### src/rtl/tff_counter_pkg.sv
// ============================================================================
// Module  : tff_counter_pkg
// Purpose : Shared constants and elaboration helpers for the T-flip-flop
//           up/down modulo counter and its testbench.
// Rev     : 1.0  initial release
// ============================================================================
`default_nettype none

package tff_counter_pkg;

    // Direction encoding of the counter's up input.
    localparam logic DIR_UP = 1'b1;
    localparam logic DIR_DN = 1'b0;

    // Ceiling log2; used to check that MODULUS fits in WIDTH bits.
    function automatic int clog2_f(input int value);
        int r;
        r = 0;
        for (int v = value - 1; v > 0; v = v >> 1) begin
            r = r + 1;
        end
        return r;
    endfunction

endpackage : tff_counter_pkg

`default_nettype wire

### src/rtl/tff_cell.sv
// ============================================================================
// Module  : tff_cell
// Purpose : Single T flip-flop with asynchronous active-low reset.
// Rev     : 1.0  initial release
// ============================================================================
`default_nettype none

module tff_cell (
    input  logic clk,
    input  logic rst,
    input  logic t,
    output logic q
);

    logic r_q;

    always_ff @(posedge clk or negedge rst) begin
        if (!rst) begin
            r_q <= 1'b0;
        end else begin
            r_q <= r_q ^ t;
        end
    end

    assign q = r_q;

endmodule : tff_cell

`default_nettype wire

### src/rtl/tff_updown_counter.sv
// ============================================================================
// Module  : tff_updown_counter
// Purpose : Up/down modulo counter built from a bank of T flip-flops, with
//           enable, clamped parallel load and combinational terminal count.
//           Define TFFCNT_SATURATE_EN to saturate instead of wrapping.
// Rev     : 1.0  initial release
// ============================================================================
`default_nettype none

module tff_updown_counter
    import tff_counter_pkg::*;
#(
    parameter int WIDTH   = 4,
    parameter int MODULUS = 2**WIDTH
) (
    input  logic             clk,
    input  logic             rst,
    input  logic             en,
    input  logic             up,
    input  logic             load,
    input  logic [WIDTH-1:0] d,
    output logic [WIDTH-1:0] q,
    output logic             tc
);

    // Terminal value kept at WIDTH+1 bits so MODULUS = 2**WIDTH cannot overflow.
    localparam logic [WIDTH:0]   c_MAX_EXT = (WIDTH+1)'(MODULUS - 1);
    localparam logic [WIDTH-1:0] c_MAX     = c_MAX_EXT[WIDTH-1:0];
    localparam logic [WIDTH-1:0] c_ONE     = WIDTH'(1);

`ifdef TFFCNT_SATURATE_EN
    localparam bit c_SATURATE = 1'b1;
`else
    localparam bit c_SATURATE = 1'b0;
`endif

    generate
        if (WIDTH < 1 || MODULUS < 2 || clog2_f(MODULUS) > WIDTH) begin : g_bad_params
            $error("tff_updown_counter: MODULUS must be in 2..2**WIDTH and WIDTH >= 1");
        end
    endgenerate

    logic [WIDTH-1:0] w_q;
    logic [WIDTH-1:0] w_next;
    logic [WIDTH-1:0] w_t;
    logic [WIDTH-1:0] w_load_val;
    logic             w_at_max;
    logic             w_at_zero;

    assign w_at_max   = ({1'b0, w_q} == c_MAX_EXT);
    assign w_at_zero  = (w_q == '0);
    assign w_load_val = ({1'b0, d} > c_MAX_EXT) ? c_MAX : d;

    always_comb begin
        w_next = w_q;
        if (load) begin
            w_next = w_load_val;
        end else if (en) begin
            if (up == DIR_UP) begin
                if (w_at_max) begin
                    w_next = c_SATURATE ? c_MAX : '0;
                end else begin
                    w_next = w_q + c_ONE;
                end
            end else begin
                if (w_at_zero) begin
                    w_next = c_SATURATE ? '0 : c_MAX;
                end else begin
                    w_next = w_q - c_ONE;
                end
            end
        end
    end

    // Each cell toggles exactly where the next count differs from the current one.
    assign w_t = w_next ^ w_q;

    generate
        for (genvar i = 0; i < WIDTH; i++) begin : g_cell
            tff_cell u_cell (
                .clk (clk),
                .rst (rst),
                .t   (w_t[i]),
                .q   (w_q[i])
            );
        end
    endgenerate

    assign q  = w_q;
    assign tc = en & ~load & (((up == DIR_UP) & w_at_max) | ((up == DIR_DN) & w_at_zero));

endmodule : tff_updown_counter

`default_nettype wire

### config.mk
export PLATFORM = asap7
export DESIGN_NAME = tff_updown_counter
export DESIGN_NICKNAME = d
export VERILOG_FILES = /design/src/rtl/tff_counter_pkg.sv /design/src/rtl/tff_cell.sv /design/src/rtl/tff_updown_counter.sv
export SDC_FILE = /design/constraint.sdc
export NUM_CORES = 1
export LEC_CHECK = 0
export ABC_AREA = 1
export BUFFER_PORTS_ARGS = -buffer_cell BUFx3_ASAP7_75t_R
export CORE_AREA = 1 1 5.1 5.3
export CORNER = TC
export CTS_BUF_LIST = BUFx4_ASAP7_75t_R
export CTS_CLUSTER_SIZE = 28
export DETAILED_ROUTE_END_ITERATION = 8
export DIE_AREA = 0 0 6.1 6.3
export PLACE_DENSITY = 0.58
export SETUP_SLACK_MARGIN = 15.0
export SLEW_MARGIN = 20
export SYNTH_ARGS = -nofsm -noshare
export SYNTH_HDL_FRONTEND = slang
export SYNTH_SLANG_ARGS = --single-unit
### constraint.sdc
# times in ps, capacitances in fF
create_clock -name clk -period 230 [get_ports clk]
set_input_delay 23 -clock clk [delete_from_list [all_inputs] [get_ports clk]]
set_output_delay 23 -clock clk [all_outputs]
set_load 1 [all_outputs]
---- Word level (Yosys, flattened, before mapping) ----
Index checks and enable logic that the tools add are counted.
Widths: inputs -> output; s select.
operators by class
  bitwise operators ....................... 12
  mux-type cells .......................... 5
  add/subtract/negate cells ............... 2
  reduce and logical (&&, ||, !) cells .... 1
  eq/ne operators ......................... 1
operator list
  operator             number
  $mux 4               5
  $add 4x1->4 const B  1
  $and 1x1->1          4
  $eq 4x4->1 const B   1
  $logic_not 4->1      1
  $sub 4x1->4 const B  1
  $xor 1x1->1          4
  $xor 4x4->4          1
  $not 1->1            2
  $or 1x1->1           1
word-level totals
  output and inout bits ................... 5
  bits of input ports ..................... 9
  word-level logic and storage cells ...... 25
  register bits ........................... 4

---- Depth between registers and ports, before layout ----
Gate-level depths: netlist (run 1).
  depth in word-level cells ............... 7
  mapped depth ............................ 6
  gate-level depth less buffers ........... 6

---- Modules after synthesis ----
Synthesis (run 1) repeated with hierarchy kept, for this count alone.
unflattened totals
  cell total of the unflattened synthesis .. 45
  area total of the unflattened synthesis .. 5.555 um2
modules (own cells, without submodules)
  module              area an instance (um2)  cells each  instances  sequential area each (um2)
  tff_updown_counter  2.989                   29          1          0.000
  tff_cell            0.642                   4           4          0.379

---- Worst setup path after synthesis (run 1) ----
No wires, ideal clock.
  path kind ............................... register -> output
  start ................................... register g_cell[0].u_cell.r_q
  end ..................................... output tc
  arrival ................................. 181.3 ps
  cell stages (with the launch flop) ...... 6
  data required time ...................... 207.0 ps
  buffers on the path ..................... 0
  setup slack ............................. 25.7 ps
  path through ............................ DFFASRHQNx1 -> NAND2x1 -> NOR2x1 -> NAND2x1 -> NOR2x1 -> OA21x2
between the ends
  word-level cells in the longest chain between the ends .. 4
  elaborated cells between the ends (all ways) .. 6
RTL lines
  item                                           line                                                text
  start: declaration                             tff_cell.sv:15                                      logic r_q;
  start signal: assignment                       tff_cell.sv:21                                      r_q <= r_q ^ t;
  $eq 4x4->1 or $logic_not 4->1 (tied branches)  tff_updown_counter.sv:50, tff_updown_counter.sv:51
  $and 1x1->1                                    tff_updown_counter.sv:90                            assign tc = en & ~load & (((up == DIR_UP) & w_at_max) | ((up == DIR_DN) & w_at_zero));
  $or 1x1->1 (*)                                 tff_updown_counter.sv:90
  $and 1x1->1 (*)                                tff_updown_counter.sv:90
  end: declaration                               tff_updown_counter.sv:23                            output logic tc
Every way passes the cells marked *; elsewhere a longest branch is shown, timed or not.

---- Worst setup path in the final report (run 1) ----
Same ends and word-level chain as after synthesis.

==> flow_summary.json, run 1 <==
{
  "routed_wl_um": 123,
  "grt_usage_pct": 4.35,
  "cts.sinks": 4,
  "top_layer": "M5",
  "route.m4.wl_um": 11,
  "switching_power_uw": 34.8,
  "clkPwrFrac_pct": 30.0,
  "via_count": 509,
  "cp.arrival_ps": 221,
  "grt_pass1_vias": 522,
  "areaGrowthSynthToFinish_pct": 55.6,
  "dr.pass1.iters": 2,
  "rsz0062_at_grt": "true",
  "regArea_um2": 1.52,
  "vdd_drop_max_mv": 3.10,
  "largest_reg_flops": 4,
  "grt_pass1_wl_um": 206,
  "hold_violations": 1,
  "finalPower_uw": 104,
  "p_int_uw": 69.1,
  "criticalPathCategory": "reg -> out",
  "synth-seq-cells": 4,
  "netlist_instances": 51,
  "wl_per_cell_um": 1.15,
  "clkTransAtPathRegs_ps": 10,
  "dieArea_um2": 38.4,
  "h-tree-depth": 1,
  "hpwlAfterDp_um": 98.4,
  "wl_m3_um": 62,
  "whs_ps": -0.407,
  "yosysWarnings": 1,
  "required_ps": 207,
  "die_height_um": 6.30,
  "fmax_mhz": 4090,
  "fin_crit_sh_pct": 106,
  "yosysSeqAreaShare_pct": 25.8,
  "drv_cap": 0,
  "drc": 0,
  "cp_max_fo": 2,
  "vias_per_cell": 4.76,
  "clockBufferDepth": 2,
  "p_leak_nw": 6.93,
  "nNetsFinal": 88,
  "power_frac_comb_pct": 48.2,
  "die_w_um": 6.10,
  "initial_core_util_pct": 35.8,
  "io_pins": 14,
  "final_cell_mix": "BUFx3 (20), NAND2x1 (6), AOI21x1 (6)",
  "rows": 15,
  "outcome": "finished with violations",
  "layout_setup_ws_ps": -14.5,
  "final_layout_size_suffix_gt1_share_pct": 49.4,
  "m2Wirelength_um": 40,
  "syn_area_per_cell_um2": 0.115,
  "final_max_slew_viol_count": 0,
  "seqPwrFrac_pct": 21.8,
  "clockRootBuffer": "BUFx4",
  "grt_max_degree": 7,
  "fillers": 112,
  "powerDensity_nw_per_um2": 11400,
  "cts-buffers-inserted": 3,
  "core_um2": 16.4,
  "yosysUniqueCellTypes": 19,
  "setup_viol": 1,
  "clk_latency_ps": 44,
  "port-buffer-count": 13,
  "p_sw_share_pct": 33.5,
  "drt_iter0_drc": 4,
  "min_path_type": "in -> reg",
  "tightestPinTransition_ps": 52.3,
  "grt_overflow_total": 0,
  "multi_input_area_um2": 3.63,
  "start_kind": "flip-flop",
  "antenna_cells": 0,
  "ant_nets": 0,
  "layout_min_cycle_time_ps": 244,
  "cts_tree": "done",
  "cp-end-kind": "output pin",
  "clock_skew_ps": 1.14,
  "gp_congestion": 0.458,
  "violations": "negative hold slack, negative setup slack",
  "mostFrequentLayoutCell": "BUFx3",
  "slew_headroom_pct": 83.7,
  "syn-cell-area_um2": 5.88
}
==> worst paths after layout <==
check | from | end | slack [ps] | cells past startpoint
max | g_cell[0].u_cell.q | tc | -14 | 6
min | d[2] | g_cell[2].u_cell.q | -0.4 | 3
max reg2reg | g_cell[0].u_cell.q | g_cell[1].u_cell.q | 11 | 6
min reg2reg | g_cell[3].u_cell.q | g_cell[3].u_cell.q | 113 | 4
max in group asynchronous | rst | g_cell[3].u_cell.q | 215 | 3
min in group asynchronous | rst | g_cell[2].u_cell.q | 0.3 | 3
==> final cells by class <==
type / count / area share (%)
Timing Repair Buffer: 24 / 23.9
Inverter: 8 / 4.94
Tie cell: 4 / 1.91
Clock buffer: 3 / 3.35
Sequential cell: 4 / 16.6
Multi-Input combinational cell: 34 / 39.7
Tap cell: 30 / 9.57
==> layer usage <==
| metal | up-vias | global-route usage [%] |
|---|---|---|
| M7 | - | 0 |
| M6 | 0 | 0 |
| M5 | 0 | 2.72 |
| M4 | 7 | 1.72 |
| M3 | 26 | 8.38 |
| M2 | 266 | 8.50 |
| M1 | 210 | - |
==> power by group through the flow <==
stage / logic, mW / registers, mW / clock network, mW
6_report: 0.0501 / 0.0226 / 0.0312
3_5_place_dp: 0.0401 / 0.0238 / 0
5_1_grt: 0.0525 / 0.0228 / 0.0324
2_1_floorplan: 0.0278 / 0.0246 / 0
4_1_cts: 0.0487 / 0.0227 / 0.0313
3_3_place_gp: 0.0403 / 0.0237 / 0
==> what timing repair did <==
action	in CTS	in global routing
endpoints found under the setup margin	1	3
pin swaps	1	1
endpoints found under the hold margin	4	0
resized for setup	2	3
hold buffers	2	0
setup buffers	6	0
==> cell families (layout without fill, tap and decap cells) <==
family,after synthesis,count (layout),synth area share (%)
AND/OR/NAND/NOR,18,18,28.3
AO/OA/AOI/OAI,14,14,27.0
buffers and inverters,12,35,12.7
flip-flops,4,4,25.8
XOR/XNOR,2,2,5.46
other,1,4,0.744
==> worst max-delay path, stage by stage, from the launching register on <==
cell and delay (ps):
DFFASRHQNx1 62, NAND2x1 24, NOR2x1 18, NAND2x1 18, NOR2x1 14, OA21x2 24, BUFx3 17
==> per-stage QoR <==
step | instance area [um2] | setup WS, ps | std cells | setup TNS [ps] | util [%]
2_1_floorplan | 6.01 | 25.7 | 54 | 0 | -
3_3_place_gp | 7.99 | 16.7 | 96 | 0 | 48.7
3_5_place_dp | 7.99 | 14.6 | 96 | 0 | 48.7
4_1_cts | 9.05 | -11.7 | 107 | -11.7 | 55.2
5_1_grt | 9.14 | -22.8 | 107 | -22.8 | 55.7
6_report | 9.14 | -14.5 | 107 | -14.5 | 55.7
==> Yosys cell counts, drive strengths merged <==
cell type / instances / area share, %
TIEHI: 1 / 0.74
DFFASRHQN: 4 / 26
AO21: 2 / 3.0
AND3: 3 / 4.5
OAI21: 4 / 7.9
XOR2: 2 / 5.5
NAND3: 1 / 2.7
AOI21: 6 / 12
OR2: 1 / 1.5
AND2: 2 / 3.0
NAND2: 6 / 8.9
BUF: 4 / 5.0
OA21: 1 / 1.7
AO221: 1 / 2.5
NOR2: 4 / 6.0
AND4: 1 / 1.7
INV: 8 / 7.7
No activity file was read; power rests on OpenSTA's default activity.
==> inputs of run 2 (changes only) <==
Settings changed: BUFFER_PORTS_ARGS -buffer_cell BUFx3_ASAP7_75t_R to -buffer_cell BUFx2_ASAP7_75t_R.
==> flow_summary.json, run 2 (synthesized netlist as in run 1, its figures left out) <==
{
  "outcome": "finished with violations",
  "violations": "negative setup slack",
  "final_layout_size_suffix_gt1_share_pct": 48.7,
  "routed_wl_um": 115,
  "top_layer": "M5",
  "drc": 0,
  "initial_core_util_pct": 35.8,
  "p_leak_nw": 6.34,
  "core_um2": 16.4,
  "clkTransAtPathRegs_ps": 10,
  "cp.arrival_ps": 225,
  "wl_per_cell_um": 1.08,
  "die_height_um": 6.30,
  "finalPower_uw": 100,
  "tightestPinTransition_ps": 51.5,
  "startpoint": "g_cell[1].u_cell.q",
  "m2Wirelength_um": 41,
  "whs_ps": 1.53,
  "gp_congestion": 0.466,
  "die_w_um": 6.10,
  "cts-buffers-inserted": 3,
  "hold_violations": 0,
  "cp_slowest_stage_delay_ps": 66,
  "wl_m3_um": 50,
  "cts.sinks": 4,
  "grt_pass1_wl_um": 200,
  "dr.pass1.iters": 2,
  "nNetsFinal": 87,
  "cts_tree": "done",
  "clk_latency_ps": 44,
  "start_kind": "flip-flop",
  "antenna_cells": 0,
  "rrSetupSlack_ps": 28,
  "powerDensity_nw_per_um2": 11300,
  "h-tree-depth": 1,
  "dieArea_um2": 38.4,
  "areaGrowthSynthToFinish_pct": 50.6,
  "largest_reg_flops": 4,
  "via_count": 506,
  "tns_ps": -18.2,
  "slew_headroom_pct": 83.9,
  "path_cells": "NAND2x1, NOR2x1, NAND2x1, NOR2x1, OA21x2, BUFx3",
  "cp-end-kind": "output pin",
  "fmax_mhz": 4030,
  "port-buffer-count": 13,
  "criticalPathCategory": "reg -> out",
  "route.m4.wl_um": 15,
  "rr_worst_depth": 7,
  "r2r_end": "g_cell[2].u_cell.q",
  "required_ps": 207,
  "grt_usage_pct": 4.27,
  "vdd_drop_max_mv": 3.14,
  "clock_skew_ps": 0.340,
  "rows": 15,
  "grt_pass1_vias": 498,
  "cp_max_fo": 3,
  "drt_iter0_drc": 9,
  "clockBufferDepth": 2,
  "hpwlAfterDp_um": 97.8,
  "grt_max_degree": 7,
  "grt_overflow_total": 0,
  "vias_per_cell": 4.77,
  "setup_viol": 1,
  "rsz0062_at_grt": "true",
  "layout_min_cycle_time_ps": 248,
  "min_path_type": "in -> async",
  "mostFrequentLayoutCell": "BUFx2",
  "layout_setup_ws_ps": -18.2,
  "slowest_stage": "DFFASRHQNx1",
  "clockRootBuffer": "BUFx4",
  "final_cell_mix": "BUFx2 (14), BUFx3 (7), NAND2x1 (6), AOI21x1 (6)",
  "io_pins": 14,
  "final_max_slew_viol_count": 0,
  "ant_nets": 0,
  "r2r-start": "g_cell[2].u_cell.q",
  "drv_cap": 0,
  "fin_crit_sh_pct": 108
}
==> run 2: final cells by class <==
type / instances / area (um2)
timing repair buffer: 23 / 1.90
clock buffer: 3 / 0.306
inverter: 8 / 0.452
tie: 4 / 0.175
sequential: 4 / 1.52
tap: 30 / 0.875
fill: 105 / 7.55
multi-input combinational: 34 / 3.63
==> run 2: how the worst max path moves through the flow <==
| stage | end | slack [ps] | depth (start not counted) |
|---|---|---|---|
| 5_1_grt | tc | -27 | 6 |
| 3_3_place_gp | tc | 22 | 6 |
| 2_1_floorplan | tc | 26 | 5 |
| 6_report | tc | -18 | 6 |
| 3_5_place_dp | tc | 22 | 6 |
| 4_1_cts | tc | -24 | 6 |
==> run 2: metal layers <==
metal,GRT usage (%),vias to the layer above
M1,-,208
M2,8.71,260
M3,7.16,30
M4,2.18,8
M5,3.26,0
M6,0,0
M7,0,-
==> run 2: power by group <==
part | switching [mW] | total, mW | internal, mW
Combinational | 0.0226 | 0.0460 | 0.0234
Sequential | 0.00308 | 0.0229 | 0.0198
Clock | 0.00796 | 0.0311 | 0.0231
==> run 2: timing repair <==
| action | 4_1_cts | 5_1_grt |
|---|---|---|
| gates resized for setup | 2 | 3 |
| pin swaps | 2 | 2 |
| setup buffers | 3 | 1 |
| endpoints found under the hold margin | 4 | 0 |
| setup endpoints to repair | 1 | 2 |
| gates cloned | 0 | 0 |
| hold buffers | 2 | 0 |
==> run 2: per-stage QoR <==
step                cell area, um2  utilization, %  instances  setup WS (ps)
CTS                           8.65            52.7        105          -23.9
floorplan                     6.01               -         54           25.7
global placement              7.89            48.1         97           21.6
global route                  8.85            54.0        106          -27.1
detailed placement            7.89            48.1         97           21.5
finish                        8.85            54.0        106          -18.2
==> run 2: worst max-delay path: cells and delay by family (launching register included) <==
kind,cells,cell delay [ps]
simple gates,4,73
buf+inv,1,18
flops,1,66
compound gates,1,25
==> inputs of run 3 (changes only) <==
Settings changed: CTS_CLUSTER_DIAMETER from default to 25.
Clock period 230 ps to 310 ps, I/O delays scaled along.
==> flow_summary.json, run 3 (synthesized netlist as in run 1, its figures left out) <==
{
  "outcome": "completed",
  "clock_skew_ps": 0.441,
  "die_w_um": 6.10,
  "port-buffer-count": 13,
  "setup_viol": 0,
  "slew_headroom_pct": 79.8,
  "final_cell_mix": "BUFx2 (15), NAND2x1 (6), AOI21x1 (6)",
  "hpwlAfterDp_um": 91.4,
  "min_path_type": "in -> reg",
  "dieArea_um2": 38.4,
  "cts.sinks": 4,
  "core_um2": 16.4,
  "start_kind": "flip-flop",
  "wl_per_cell_um": 1.04,
  "tns_ps": 0,
  "drc": 0,
  "via_count": 454,
  "criticalPathCategory": "reg -> out",
  "largest_reg_flops": 4,
  "drv_cap": 0,
  "gp_congestion": 0.457,
  "final_max_slew_viol_count": 0,
  "routed_wl_um": 105,
  "mostFrequentLayoutCell": "BUFx2",
  "hold_path_end": "g_cell[3].u_cell.q",
  "antenna_cells": 0,
  "grt_pass1_wl_um": 167,
  "rsz0062_at_grt": "false",
  "vdd_drop_max_mv": 1.97,
  "nNetsFinal": 82,
  "p_leak_nw": 5.48,
  "hold_violations": 0,
  "powerDensity_nw_per_um2": 8300,
  "tightestPinTransition_ps": 64.7,
  "crit_buf_inv": 1,
  "die_height_um": 6.30,
  "layout_min_cycle_time_ps": 283,
  "cp_top_family": "simple AND/OR/NAND/NOR gates",
  "dr.pass1.iters": 1,
  "cp_slowest_stage_delay_ps": 78,
  "rrSetupSlack_ps": 97,
  "clockRootBuffer": "BUFx4",
  "ant_nets": 0,
  "path_cells": "NAND2x1, NOR2x1, NAND2x1, NOR2x1, OA21x2, BUFx2",
  "r2r_end": "g_cell[1].u_cell.q",
  "final_layout_size_suffix_gt1_share_pct": 43.7,
  "hold_depth": 3,
  "grt_pass1_vias": 434,
  "layout_setup_ws_ps": 27.3,
  "slowest_stage": "DFFASRHQNx1",
  "grt_usage_pct": 3.56,
  "vias_per_cell": 4.50,
  "clk_latency_ps": 43,
  "cp-end-kind": "output pin",
  "drt_iter0_drc": 0,
  "cts_tree": "done",
  "cp_max_fo": 4,
  "required_ps": 279,
  "pre_cts_ws_ps": 68.0,
  "areaGrowthSynthToFinish_pct": 40.4,
  "fmax_mhz": 3540,
  "rows": 15,
  "cp.arrival_ps": 252,
  "grt_overflow_total": 0,
  "cts-buffers-inserted": 3,
  "h-tree-depth": 1,
  "grt_max_degree": 8,
  "dpl_cell_area_um2": 7.54,
  "fin_crit_sh_pct": 91.2,
  "finalPower_uw": 68.5,
  "r2r-start": "g_cell[0].u_cell.q",
  "io_pins": 14,
  "clockBufferDepth": 2,
  "clkTransAtPathRegs_ps": 10,
  "worstHoldStart": "d[3]",
  "rr_worst_depth": 5,
  "fin_area_um2": 8.25,
  "initial_core_util_pct": 35.8
}
==> run 3: worst min-delay path: cells and delay by family <==
family,cells,cell delay [ps]
buffers and inverters,1,16
AOI/OAI and AO/OA,1,11
and+or+nand+nor,1,8
==> run 3: cell type report <==
type,count,area [um2]
Timing Repair Buffer,18,1.36
Tie cell,4,0.175
Multi-Input combinational cell,34,3.57
Sequential cell,4,1.52
Tap cell,30,0.875
Fill cell,121,8.15
Clock buffer,3,0.306
Inverter,8,0.452
==> run 3: metal layers <==
metal	wire length [um]	up-vias	global-route usage, %	share of wire, %
M1	-	199	-	-
M2	40	231	6.56	38
M3	49	17	6.35	47
M4	9	7	2.18	8.6
M5	6	0	2.61	5.7
M6	0	0	0	0
M7	0	-	0	0
==> run 3: report_power, final <==
group	total, mW	switching (mW)	internal, mW
combinational	0.0272	0.0140	0.0133
sequential	0.0183	0.00365	0.0147
clock	0.0229	0.00573	0.0171
==> run 3: per-stage QoR <==
step	utilization (%)	hold slack [ps]	instances
after detailed placement	46.0	26.0	93
after global routing	50.3	9.45	101
after global placement	46.0	25.9	93
after floorplan	-	9.84	54
after CTS	48.7	9.98	98
final	50.3	9.77	101
==> run 3: worst max path at each step <==
stage	start	to	slack, ps	depth (start not counted)
3_3_place_gp	g_cell[0].u_cell.q	tc	69	6
6_report	g_cell[1].u_cell.q	tc	27	6
3_5_place_dp	g_cell[0].u_cell.q	tc	68	6
5_1_grt	g_cell[1].u_cell.q	tc	19	6
4_1_cts	g_cell[0].u_cell.q	tc	20	6
2_1_floorplan	g_cell[0].u_cell.q	tc	98	5
==> run 3: timing repair <==
action | CTS | global route
endpoints found under the hold margin | 4 | 0
setup buffers | 0 | 3
setup endpoints to repair | 0 | 1
hold buffers | 2 | 0
resized for setup | 0 | 0
